$ cat config.mk
export PLATFORM = asap7
export DESIGN_NAME = mul_arbiter_flat
export DESIGN_NICKNAME = d
export VERILOG_FILES = /design/src/rtl/mul_arbiter_if.sv /design/src/rtl/mul_arbiter.sv /design/src/flat_wrapper.sv
export SDC_FILE = /design/constraint.sdc
export NUM_CORES = 1
export LEC_CHECK = 0
export BUFFER_PORTS_ARGS = -buffer_cell BUFx2_ASAP7_75t_R
export CAP_MARGIN = 25
export CORE_MARGIN = 1
export CORE_UTILIZATION = 45
export CORNER = TC
export DETAILED_ROUTE_END_ITERATION = 12
export PLACE_DENSITY = 0.82
export SETUP_SLACK_MARGIN = 15.0
export SYNTH_ARGS = -nofsm -noshare
export SYNTH_HDL_FRONTEND = slang
export SYNTH_SLANG_ARGS = --single-unit
$ cat constraint.sdc
# times in ps, capacitances in fF
create_clock -name clk -period 390 [get_ports clk]
set_input_delay 78 -clock clk [delete_from_list [all_inputs] [get_ports clk]]
set_output_delay 78 -clock clk [all_outputs]
set_load 2 [all_outputs]
$ cat src/rtl/mul_arbiter_if.sv
// Request, response and multiplier-side signals of mul_arbiter.
// The arbiter uses the slave modport; requesters and the multiplier sit on the master side.
interface mul_arbiter_if #(
  parameter int NREQ  = 4,
  parameter int WIDTH = 16
);
  logic [NREQ-1:0]       req_valid;
  logic [NREQ*WIDTH-1:0] req_a;
  logic [NREQ*WIDTH-1:0] req_b;
  logic [NREQ-1:0]       req_ready;
  logic [WIDTH-1:0]      mul_a;
  logic [WIDTH-1:0]      mul_b;
  logic [2*WIDTH-1:0]    mul_p;
  logic [NREQ-1:0]       resp_valid;
  logic [2*WIDTH-1:0]    resp_data;
  logic [NREQ-1:0]       resp_ready;
  logic                  busy;

  modport slave (
    input  req_valid, req_a, req_b, mul_p, resp_ready,
    output req_ready, mul_a, mul_b, resp_valid, resp_data, busy
  );

  modport master (
    output req_valid, req_a, req_b, mul_p, resp_ready,
    input  req_ready, mul_a, mul_b, resp_valid, resp_data, busy
  );
endinterface

$ cat src/rtl/mul_arbiter.sv
// Round-robin sequencer sharing one combinational signed multiplier among NREQ requesters.
// Define MUL_ARB_FIXED_PRIO_EN to replace round-robin with fixed lowest-index-wins priority.
module mul_arbiter #(
  parameter int NREQ  = 4,
  parameter int WIDTH = 16
) (
  input  logic         clk,
  input  logic         rst,
  mul_arbiter_if.slave bus
);
  localparam int PTR_W = (NREQ > 1) ? $clog2(NREQ) : 1;
  localparam int PW    = 2 * WIDTH;

  typedef enum logic [1:0] {
    IDLE = 2'd0,
    CALC = 2'd1,
    RESP = 2'd2
  } state_t;

  state_t            state_q, state_d;
  logic [PTR_W-1:0]  grant_q, grant_d;
  logic [WIDTH-1:0]  mul_a_q, mul_a_d;
  logic [WIDTH-1:0]  mul_b_q, mul_b_d;
  logic [PW-1:0]     resp_data_q, resp_data_d;
  logic [NREQ-1:0]   resp_valid_q, resp_valid_d;
  logic              busy_q, busy_d;

  logic [NREQ-1:0]   req_ready_s;
  logic              win_found_s;
  logic [PTR_W-1:0]  win_idx_s;

`ifdef MUL_ARB_FIXED_PRIO_EN
`else
  logic [PTR_W-1:0]  rr_ptr_q, rr_ptr_d;
`endif

  // Winner search: first asserted req_valid at or above the start index, wrapping at NREQ-1.
  always_comb begin
    logic [PTR_W:0]   sum_w;
    logic [PTR_W:0]   cand_w;
    logic [PTR_W-1:0] cand;
    win_found_s = 1'b0;
    win_idx_s   = '0;
    sum_w       = '0;
    cand_w      = '0;
    cand        = '0;
    for (int k = 0; k < NREQ; k++) begin
`ifdef MUL_ARB_FIXED_PRIO_EN
      sum_w = (PTR_W+1)'(k);
`else
      sum_w = {1'b0, rr_ptr_q} + (PTR_W+1)'(k);
`endif
      if (sum_w >= (PTR_W+1)'(NREQ)) begin
        cand_w = sum_w - (PTR_W+1)'(NREQ);
      end else begin
        cand_w = sum_w;
      end
      cand = cand_w[PTR_W-1:0];
      if (!win_found_s && bus.req_valid[cand]) begin
        win_found_s = 1'b1;
        win_idx_s   = cand;
      end else begin
        win_found_s = win_found_s;
      end
    end
  end

  // Accept strobe is only offered in IDLE, and never while reset is held.
  always_comb begin
    req_ready_s = '0;
    if ((state_q == IDLE) && !rst && win_found_s) begin
      req_ready_s[win_idx_s] = 1'b1;
    end else begin
      req_ready_s = '0;
    end
  end

  always_comb begin
    state_d      = state_q;
    grant_d      = grant_q;
    mul_a_d      = mul_a_q;
    mul_b_d      = mul_b_q;
    resp_data_d  = resp_data_q;
    resp_valid_d = resp_valid_q;
    busy_d       = busy_q;
`ifdef MUL_ARB_FIXED_PRIO_EN
`else
    rr_ptr_d     = rr_ptr_q;
`endif
    case (state_q)
      IDLE: begin
        if (win_found_s) begin
          grant_d = win_idx_s;
          mul_a_d = bus.req_a[int'(win_idx_s)*WIDTH +: WIDTH];
          mul_b_d = bus.req_b[int'(win_idx_s)*WIDTH +: WIDTH];
          busy_d  = 1'b1;
          state_d = CALC;
        end else begin
          state_d = IDLE;
        end
      end
      CALC: begin
        // The multiplier answer is already settled from the registered operands.
        resp_data_d           = bus.mul_p;
        resp_valid_d          = '0;
        resp_valid_d[grant_q] = 1'b1;
        state_d               = RESP;
      end
      RESP: begin
        if (bus.resp_ready[grant_q]) begin
          resp_valid_d = '0;
          busy_d       = 1'b0;
          state_d      = IDLE;
`ifdef MUL_ARB_FIXED_PRIO_EN
`else
          if (grant_q == PTR_W'(NREQ - 1)) begin
            rr_ptr_d = '0;
          end else begin
            rr_ptr_d = grant_q + PTR_W'(1);
          end
`endif
        end else begin
          state_d = RESP;
        end
      end
      default: begin
        resp_valid_d = '0;
        busy_d       = 1'b0;
        state_d      = IDLE;
      end
    endcase
  end

  always_ff @(posedge clk) begin
    if (rst) begin
      state_q      <= IDLE;
      grant_q      <= '0;
      mul_a_q      <= '0;
      mul_b_q      <= '0;
      resp_data_q  <= '0;
      resp_valid_q <= '0;
      busy_q       <= 1'b0;
    end else begin
      state_q      <= state_d;
      grant_q      <= grant_d;
      mul_a_q      <= mul_a_d;
      mul_b_q      <= mul_b_d;
      resp_data_q  <= resp_data_d;
      resp_valid_q <= resp_valid_d;
      busy_q       <= busy_d;
    end
  end

`ifdef MUL_ARB_FIXED_PRIO_EN
`else
  always_ff @(posedge clk) begin
    if (rst) begin
      rr_ptr_q <= '0;
    end else begin
      rr_ptr_q <= rr_ptr_d;
    end
  end
`endif

  assign bus.req_ready  = req_ready_s;
  assign bus.mul_a      = mul_a_q;
  assign bus.mul_b      = mul_b_q;
  assign bus.resp_valid = resp_valid_q;
  assign bus.resp_data  = resp_data_q;
  assign bus.busy       = busy_q;
endmodule
$ cat src/flat_wrapper.sv
// flat-port wrapper written by rule: the top's interface ports become plain ports
module mul_arbiter_flat 
#(
  parameter int NREQ  = 4,
  parameter int WIDTH = 16
)
  (clk, rst, bus_req_valid, bus_req_a, bus_req_b, bus_mul_p, bus_resp_ready, bus_req_ready, bus_mul_a, bus_mul_b, bus_resp_valid, bus_resp_data, bus_busy);
  mul_arbiter_if #(.NREQ(NREQ), .WIDTH(WIDTH)) bus_i ();
  input  logic clk;
  input  logic rst;
  input wire logic [$bits(bus_i.req_valid)-1:0] bus_req_valid;
  input wire logic [$bits(bus_i.req_a)-1:0] bus_req_a;
  input wire logic [$bits(bus_i.req_b)-1:0] bus_req_b;
  input wire logic [$bits(bus_i.mul_p)-1:0] bus_mul_p;
  input wire logic [$bits(bus_i.resp_ready)-1:0] bus_resp_ready;
  output wire logic [$bits(bus_i.req_ready)-1:0] bus_req_ready;
  output wire logic [$bits(bus_i.mul_a)-1:0] bus_mul_a;
  output wire logic [$bits(bus_i.mul_b)-1:0] bus_mul_b;
  output wire logic [$bits(bus_i.resp_valid)-1:0] bus_resp_valid;
  output wire logic [$bits(bus_i.resp_data)-1:0] bus_resp_data;
  output wire logic [$bits(bus_i.busy)-1:0] bus_busy;
  assign bus_i.req_valid = bus_req_valid;
  assign bus_i.req_a = bus_req_a;
  assign bus_i.req_b = bus_req_b;
  assign bus_i.mul_p = bus_mul_p;
  assign bus_i.resp_ready = bus_resp_ready;
  assign bus_req_ready = bus_i.req_ready;
  assign bus_mul_a = bus_i.mul_a;
  assign bus_mul_b = bus_i.mul_b;
  assign bus_resp_valid = bus_i.resp_valid;
  assign bus_resp_data = bus_i.resp_data;
  assign bus_busy = bus_i.busy;
  mul_arbiter #(.NREQ(NREQ), .WIDTH(WIDTH)) u_core (.clk(clk), .rst(rst), .bus(bus_i));
endmodule
==> results of run 1 <==
report_power, final:
part | internal [W] | switching, W
Combinational | 0.000147 | 0.000128
Clock | 0.0000555 | 0.0000848
Sequential | 0.000275 | 0.0000196
cell type report:
type,count,area (um^2)
Multi-Input combinational cell,319,35.34
Timing Repair Buffer,254,18.75
Inverter,83,3.660
Fill cell,728,58.66
Clock inverter,5,0.4520
Tap cell,88,2.566
Clock buffer,11,1.108
Sequential cell,75,21.88
logic make-up (layout without fill, tap and decap cells):
family	count (synthesis)	count (layout)	share of synthesized area, %
AO/OA/AOI/OAI	230	230	41.76
buffers and inverters	139	353	12.64
AND/OR/NAND/NOR	88	88	11.95
flip-flops	75	75	33.39
XOR/XNOR	1	1	0.2449
registers in the layout (all words and copies together) (netlist names):
signal and flops:
u_core.bus.resp_valid 4, u_core.rr_ptr_q 2, u_core.bus.mul_a 16, u_core.bus.mul_b 16
u_core.state_q 2, u_core.bus.resp_data 32, u_core.grant_q 2, u_core.bus.busy 1
critical path, stage by stage, from the launching register on:
cell,delay [ps]
DFFHQNx1,88
AO221x2,55
OA21x2,29
AND3x1,25
BUFx2,21
synthesized netlist by cell type:
master / instances
INVx2: 1
OAI21x1: 3
OR2x2: 1
NOR2x1: 1
XOR2x2: 1
AO221x1: 30
INVx1: 82
OA21x2: 39
AOI221x1: 1
OR4x1: 1
BUFx3: 8
AOI21x1: 3
AO21x1: 8
DFFHQNx1: 75
BUFx2: 42
BUFx6f: 6
OA31x2: 3
NAND2x1: 37
NAND2x2: 1
AND3x1: 4
OR3x1: 33
AO22x1: 1
NOR2x2: 1
AO32x1: 4
AO221x2: 1
OA211x2: 137
AND2x2: 9
per-stage QoR:
stage | power, W | worst slack (ps) | area, um^2 | hold WS [ps] | std cells
after detailed placement | 0.0005776 | 54.05 | 82.19 | 67.30 | 819
after CTS | 0.0007120 | 20.76 | 83.75 | 31.60 | 835
after global placement | 0.0005735 | 53.12 | 82.19 | 66.75 | 819
after global routing | 0.0007331 | 21.20 | 83.76 | 29.24 | 835
final | 0.0007100 | 30.22 | 83.76 | 33.20 | 835
after floorplan | 0.0005078 | 79.94 | 65.49 | 64.29 | 533
worst paths after layout:
| kind | start | end | depth (start not counted) |
|---|---|---|---|
| setup reg to reg | u_core.rr_ptr_q[0]$_SDFFE_PP0P_ | u_core.bus.mul_b[8]$_SDFFE_PP0P_ | 5 |
| setup / recovery | u_core.rr_ptr_q[0]$_SDFFE_PP0P_ | bus_req_ready[0] | 4 |
| hold / removal | rst | u_core.bus.busy$_SDFFE_PP0P_ | 2 |
| hold reg to reg | u_core.bus.busy$_SDFFE_PP0P_ | u_core.bus.busy$_SDFFE_PP0P_ | 2 |
metal layers:
metal	up-vias	GRT usage [%]	share of wire [%]
M2	3148	23.03	34
M1	2363	-	-
M3	526	20.49	44
M4	132	5.949	16
M6	0	0	0
M7	-	0	0
M5	2	4.287	6.2
repair_timing:
| item | 4_1_cts | 5_1_grt |
|---|---|---|
| hold buffers | 0 | 0 |
| setup endpoints to repair | 0 | 1 |
| gates resized for setup | 0 | 1 |
| hold endpoints to repair | 0 | 0 |
==> results.md, run 1 <==
* Outcome: finished clean
* Synthesized cell area at 65.49 um^2
* Commonest cells after routing, fill and taps aside: BUFx2 (243), OA211x2 (137), INVx1 (81)
* Leak at 71.48 nW
* Synth unique cells at 27
* Wire per inst at about 2.2 um
* Post-DR vias/cell at around 7.4
* WL final at 1828 um
* Clock tree sinks at 75
* Post CTS Setup Buffer Count at 0
* Fin util at approximately 60%
* Share of cells above drive strength 1 at ~62%
* Crit path time final at 359.8 ps
* Syn Inst Count at 533
* Area of the die at a little under 200 um^2
* Gr usage total at a little over a tenth
* Actual slew at the worst max-slew pin at approximately 210 ps
* # IOs at 243
* Largest area contributor in the netlist: DFFHQNx1
* Largest net degree at the start of global routing at 72
* Crit Path Max Fanout at 9
* Internal reg-to-reg setup slack at about 85 ps
* Top-area cell type share of the netlist area at about a third
* Maxcap violations at 0
* PwrDens at roughly 8500 nW/um^2
* Fin. Hold Viols at 0
* Vias in the first global route at approximately 6,000
* Synth top area cells: DFFHQNx1 (33%), OA211x2 (24%), AO221x1 (6.7%)
* Post-layout net count at ~910
* Clk Latency, worst-skew pair at 63 ps
* # diodes at 0
* Slew margin rel. at 34.32%
* Synth Register Bits at 75
* Area growth from synthesis to final layout at 27.89%
* Max Clock Freq at roughly 2.8 GHz
* CTS buffer count at 9
* RSZ-0062 raised after global routing: false
* Syn Area/Cell at ~0.12 um^2
* Commonest non-fill, non-tap cell in the layout: BUFx2
* Critical path arrival at 282 ps
* Routed wl M4 at 285 um
* Port bufs at between 200 and 250
* Worst setup EP type: output pin
* CORE AREA at between 100 and 150 um^2
* Die Y at roughly 14 um
* Setup_tns at 0 ps
* Max clock buf depth at 2
* Row count at between 40 and 50
* Root buf cell: BUFx4
* Total grt overflow at 0
* Die width at around 14 um
* Clk_skew at a little over 4 ps
* 1st-iter DRT viols at between 200 and 250
* Initial core utilization at 45.99%
* Vias at a little over 6,000
* RD Place Congestion at ~0.6
* Final ANT Viol Nets at 0
* First-pass GRT wire length at 2818 um
* M3 WL at 806 um
* Fin crit share at between 90% and 100%
* Ys Warns at 1
* Mapped Nets at between 700 and 800
* Max VDD drop at ~2.5 mV
* Final setup viols at 0
* Critical Path RT at between 300 and 400 ps
* Clock-pin slew on the worst setup and hold paths at about 26 ps
* Dpl hpwl at around 1400 um
* WL M2 at 621 um
* Setup CP Type: flip-flop to output pin
* Post-route DRC at 0
* CTS H-tree lvls at 3
* Crit start category: flip-flop
* Final Max Slew Viols at 0
* Class of the worst hold path: input pin to flip-flop
* CTS tree: built
* Sequential-to-total area share from yosys stat at about 33%
* DRT Pass-1 Iters at 4
No activity file was read; power rests on OpenSTA's default activity.
==> run 2: changes to the inputs <==
Settings changed: CAP_MARGIN 25 to 10, PLACE_DENSITY 0.82 to 0.81.
==> results.md, run 2 (synthesized netlist as in run 1, its figures left out) <==
* RD Place Congestion at 0.5850 (was 0.5835)
* Max clock buf depth at 2 (unchanged)
* Fin crit share at 92.24% (was 92.25%)
* DRT Pass-1 Iters at 4 (unchanged)
* Crit start category: flip-flop (unchanged)
* Class of the worst hold path: input pin to flip-flop (unchanged)
* Crit Path Max Fanout at 9 (unchanged)
* Area growth from synthesis to final layout at 28.67% (was 27.89%)
* Share of cells above drive strength 1 at 62.38% (unchanged)
* CORE AREA at 142.4 um^2 (unchanged)
* Max VDD drop at 2.404 mV (was 2.492 mV)
* WL final at 1830 um (was 1828 um)
* Leak at 72.36 nW (was 71.48 nW)
* Worst path max stage delay at 88 ps (about the same)
* PwrDens at 8826 nW/um^2 (was 8477 nW/um^2)
* Post-DR vias/cell at 7.481 (was 7.390)
* Critical Path RT at 312 ps (about the same)
* Slew margin rel. at 29.60% (was 34.32%)
* Final ANT Viol Nets at 0 (unchanged)
* Critical path arrival at 282 ps (about the same)
* Wire per inst at 2.192 um (was 2.189 um)
* Clk Latency, worst-skew pair at 63 ps (about the same)
* Maxcap violations at 0 (unchanged)
* Commonest non-fill, non-tap cell in the layout: BUFx2 (unchanged)
* RSZ-0062 raised after global routing: false (unchanged)
* Seq. cell area at 21.88 um^2 (unchanged)
* Vias in the first global route at 6,113 (was 5,997)
* Row count at 44 (unchanged)
* Die width at 14.06 um (unchanged)
* Dpl hpwl at 1343 um (was 1377 um)
* # IOs at 243 (unchanged)
* Clock-pin slew on the worst setup and hold paths at 24 ps (was 26 ps)
* Reg2Reg Depth at 5 (unchanged)
* Total grt overflow at 0 (unchanged)
* CTS H-tree lvls at 3 (unchanged)
* Outcome: finished clean (unchanged)
* CP Depth at 4 (unchanged)
* Total Power at 0.0007438 W (was 0.0007100 W)
* Crit path buf inv count at 1 (unchanged)
* Max Clock Freq at 2.780 GHz (about the same)
* Largest net degree at the start of global routing at 72 (unchanged)
* Family with the most delay on the worst path: flip-flops (unchanged)
* # fillers at 707 (was 728)
* Setup_tns at 0 ps (unchanged)
* Slowest-stage cell, CP: DFFHQNx1 (unchanged)
* Area of the die at 197.8 um^2 (unchanged)
* Vias at 6,247 (was 6,171)
* Initial core utilization at 45.99% (unchanged)
* Commonest cells after routing, fill and taps aside: BUFx2 (243), OA211x2 (137), INVx1 (81) (unchanged)
* Clock tree sinks at 75 (unchanged)
* Clk_skew at 3.373 ps (was 4.044 ps)
* Fin. Hold Viols at 0 (unchanged)
* CTS buffer count at 9 (unchanged)
* Hold path cells at 2 (unchanged)
* Die Y at 14.06 um (unchanged)
* Max reg flops at 32 (unchanged)
* CTS tree: built (unchanged)
* Final setup viols at 0 (unchanged)
* Setup CP Type: flip-flop to output pin (unchanged)
* Port bufs at 242 (unchanged)
* Crit path time final at 359.7 ps (was 359.8 ps)
* First-pass GRT wire length at 2843 um (was 2818 um)
* Worst setup EP type: output pin (unchanged)
* # diodes at 0 (unchanged)
* Root buf cell: BUFx4 (unchanged)
* Gr usage total at 11.13% (was 10.93%)
* Multi-input logic area at 35.34 um^2 (unchanged)
* Actual slew at the worst max-slew pin at 225.3 ps (was 210.2 ps)
* Post-route DRC at 0 (unchanged)
* 1st-iter DRT viols at 266 (was 208)
* Post-layout net count at 912 (unchanged)
* Cell Chain, Critical Path: AO221x2 > OA21x2 > AND3x1 > BUFx2 (unchanged)
* Final Max Slew Viols at 0 (unchanged)
-- run 2: final timing paths --
kind,start,endpoint,slack (ps)
worst max-delay path,u_core.rr_ptr_q[0]$_SDFFE_PP0P_,bus_req_ready[0],30
worst min-delay path,rst,u_core.bus.busy$_SDFFE_PP0P_,35
worst max register to register,u_core.rr_ptr_q[0]$_SDFFE_PP0P_,u_core.bus.mul_a[8]$_SDFFE_PP0P_,82
worst min register to register,u_core.bus.busy$_SDFFE_PP0P_,u_core.bus.busy$_SDFFE_PP0P_,69
-- run 2: layer usage --
| metal | global-route usage (%) | vias to the layer above | wire, um |
|---|---|---|---|
| M7 | 0 | - | 0 |
| M6 | 0 | 0 | 0 |
| M5 | 5.238 | 2 | 129 |
| M4 | 6.495 | 127 | 302 |
| M3 | 20.38 | 599 | 773 |
| M2 | 22.86 | 3156 | 625 |
| M1 | - | 2363 | - |
-- run 2: where the power goes --
part | leakage, nW | switching (W) | internal [W]
Sequential | 17.0 | 0.0000191 | 0.000275
Clock | 2.59 | 0.0000820 | 0.0000914
Combinational | 52.8 | 0.000127 | 0.000149
-- run 2: what timing repair did --
item                                    4_1_cts  5_1_grt
endpoints found under the setup margin        0        2
hold buffers                                  0        0
resized for setup                             0        1
setup buffers                                 0        0
-- run 2: final cells by class --
class                           count  area share, %
Tap cell                           88          3.045
Multi-Input combinational cell    319          41.94
Sequential cell                    75          25.97
Clock inverter                      2         0.1730
Timing Repair Buffer              254          22.32
Inverter                           83          4.343
Clock buffer                       14          2.215
-- run 2: stage by stage --
| stage | cells | area, um^2 | util [%] | hold WS [ps] | worst slack [ps] |
|---|---|---|---|---|---|
| after floorplan | 533 | 65.49 | - | 64.29 | 79.94 |
| after global placement | 819 | 82.25 | 57.75 | 66.79 | 62.75 |
| after detailed placement | 819 | 82.25 | 57.75 | 68.93 | 59.71 |
| after CTS | 835 | 84.26 | 59.16 | 32.68 | 19.09 |
| after global routing | 835 | 84.27 | 59.17 | 30.20 | 18.38 |
| final | 835 | 84.27 | 59.17 | 34.61 | 30.25 |
==> run 3: changes to the inputs <==
Settings changed: CORE_ASPECT_RATIO set to 1.1.
==> results.md, run 3 (synthesized netlist as in run 1, its figures left out) <==
* Die width at 13.50 um (was 14.06 um)
* Final Max Slew Viols at 0 (unchanged)
* Total grt overflow at 0 (unchanged)
* Outcome: finished clean (unchanged)
* Slew margin rel. at 35.89% (was 29.60%)
* CTS Hold Bufs at 0 (unchanged)
* Row count at 46 (was 44)
* Max clock buf depth at 2 (unchanged)
* Fin. Hold Viols at 0 (unchanged)
* Clk Latency, worst-skew pair at 64 ps (was 63 ps)
* Max reg flops at 32 (unchanged)
* Vias at 6,239 (was 6,247)
* Share of cells above drive strength 1 at 62.42% (was 62.38%)
* # fillers at 722 (was 707)
* Initial core utilization at 46.06% (was 45.99%)
* Cell Chain, Critical Path: INVx2 > AO21x1 > OA211x2 > AND2x2 > BUFx2 (was AO221x2 > OA21x2 > AND3x1 > BUFx2)
* Post-DR vias/cell at 7.454 (was 7.481)
* WL final at 1851 um (was 1830 um)
* Post CTS Setup Buffer Count at 0 (unchanged)
* CTS buffer count at 9 (unchanged)
* Die Y at 14.65 um (was 14.06 um)
* CTS tree: built (unchanged)
* Final ANT Viol Nets at 0 (unchanged)
* Largest net degree at the start of global routing at 72 (unchanged)
* Post-DP Area at 82.27 um^2 (was 82.25 um^2)
* Port bufs at 242 (unchanged)
* RD Place Congestion at 0.5946 (was 0.5850)
* Root buf cell: BUFx4 (unchanged)
* Area growth from synthesis to final layout at 29.36% (was 28.67%)
* Worst setup EP type: output pin (unchanged)
* Crit path time final at 354.4 ps (was 359.7 ps)
* Clock-pin slew on the worst setup and hold paths at 23 ps (was 24 ps)
* Area of the die at 197.8 um^2 (about the same)
* Setup_tns at 0 ps (unchanged)
* Vias in the first global route at 5,868 (was 6,113)
* Leak at 73.12 nW (was 72.36 nW)
* CORE AREA at 142.2 um^2 (was 142.4 um^2)
* Clock tree sinks at 75 (unchanged)
* Maxcap violations at 0 (unchanged)
* Commonest non-fill, non-tap cell in the layout: BUFx2 (unchanged)
* First-pass GRT wire length at 2822 um (was 2843 um)
* Post-layout net count at 911 (was 912)
* Post-route DRC at 0 (unchanged)
* 1st-iter DRT viols at 173 (was 266)
* Gr usage total at 11.07% (was 11.13%)
* PwrDens at 9124 nW/um^2 (was 8826 nW/um^2)
* Worst path max stage delay at 80 ps (was 88 ps)
* RSZ-0062 raised after global routing: false (unchanged)
* Clock network power share at 26.2% (was 23.3%)
* Post-CTS sizing at 0 (unchanged)
* Final setup viols at 0 (unchanged)
* Commonest cells after routing, fill and taps aside: BUFx2 (242), OA211x2 (137), INVx1 (81) (was BUFx2 (243), OA211x2 (137), INVx1 (81))
* Wire per inst at 2.211 um (was 2.192 um)
* Clk_skew at 3.696 ps (was 3.373 ps)
* NetSw at 0.0002329 W (was 0.0002285 W)
* # diodes at 0 (unchanged)
* Fin crit share at 90.88% (was 92.24%)
* Class of the worst hold path: input pin to flip-flop (unchanged)
* Critical path arrival at 276 ps (was 282 ps)
* Slowest-stage cell, CP: DFFHQNx2 (was DFFHQNx1)
* Design internal power at 0.0005401 W (was 0.0005152 W)
* DRT Pass-1 Iters at 4 (unchanged)
* Share of power burned in registers at 38.1% (was 39.5%)
* Dpl hpwl at 1356 um (was 1343 um)
* # IOs at 243 (unchanged)
* Fin area at 84.72 um^2 (was 84.27 um^2)
* Crit start category: flip-flop (unchanged)
* Setup CP Type: flip-flop to output pin (unchanged)
* Net Sw Frac at 30.12% (was 30.72%)
* Max VDD drop at 2.667 mV (was 2.404 mV)
* Crit Path Max Fanout at 9 (unchanged)
* CTS H-tree lvls at 3 (unchanged)
* Actual slew at the worst max-slew pin at 205.2 ps (was 225.3 ps)
* Max Clock Freq at 2.821 GHz (was 2.780 GHz)
* Combinational fraction of design power at 35.7% (was 37.2%)
* Critical Path RT at 312 ps (about the same)
==> run 3: worst max-delay path, delay by kind of cell, from the launching register on <==
| kind | cells | cell delay, ps |
|---|---|---|
| flip-flops | 1 | 80 |
| buffers and inverters | 2 | 45 |
| AO/OA/AOI/OAI | 2 | 64 |
| AND/OR/NAND/NOR | 1 | 22 |
==> run 3: layout make-up <==
cell class,instances,area (um^2),area share (%)
multi-input combinational,319,35.34,41.71
inverter,83,3.660,4.319
clock inverter,2,0.2187,0.2581
clock buffer,13,2.202,2.599
tap,92,2.683,3.166
sequential,75,21.90,25.85
timing repair buffer,253,18.72,22.10
==> run 3: final timing paths <==
kind | start | endpoint | slack [ps] | cells after the start
setup reg to reg | u_core.state_q[1]$_SDFF_PP0_ | u_core.bus.mul_a[5]$_SDFFE_PP0P_ | 79 | 5
hold reg to reg | u_core.bus.busy$_SDFFE_PP0P_ | u_core.bus.busy$_SDFFE_PP0P_ | 67 | 2
setup / recovery | u_core.rr_ptr_q[1]$_SDFFE_PP0P_ | bus_req_ready[3] | 36 | 5
hold / removal | rst | u_core.bus.busy$_SDFFE_PP0P_ | 34 | 2
==> run 3: metrics by stage <==
step / power (W) / util, % / setup slack (ps) / hold WS, ps / std cells
6_report: 0.0007730 / 59.59 / 35.57 / 34.17 / 837
3_3_place_gp: 0.0005744 / 57.87 / 60.18 / 66.77 / 822
4_1_cts: 0.0007744 / 59.57 / 19.91 / 32.47 / 837
3_5_place_dp: 0.0005779 / 57.87 / 52.32 / 67.06 / 822
5_1_grt: 0.0007966 / 59.59 / 27.67 / 31.56 / 837
2_1_floorplan: 0.0005078 / - / 79.94 / 64.29 / 533
==> run 3: power by group through the flow <==
stage / registers, W / logic [W] / clock network, W
after floorplan: 0.000299 / 0.000209 / 0
after detailed placement: 0.000304 / 0.000274 / 0
after CTS: 0.000294 / 0.000275 / 0.000205
after global routing: 0.000296 / 0.000288 / 0.000213
final: 0.000294 / 0.000276 / 0.000203
after global placement: 0.000303 / 0.000271 / 0
==> run 3: metal layers <==
metal	wire [um]	global-route usage (%)	part of all wire (%)	vias up
M1	-	-	-	2360
M4	271	5.532	15	169
M2	611	23.03	33	3124
M3	835	20.91	45	586
M7	0	0	0	-
M5	134	5.080	7.2	0
M6	0	0	0	0
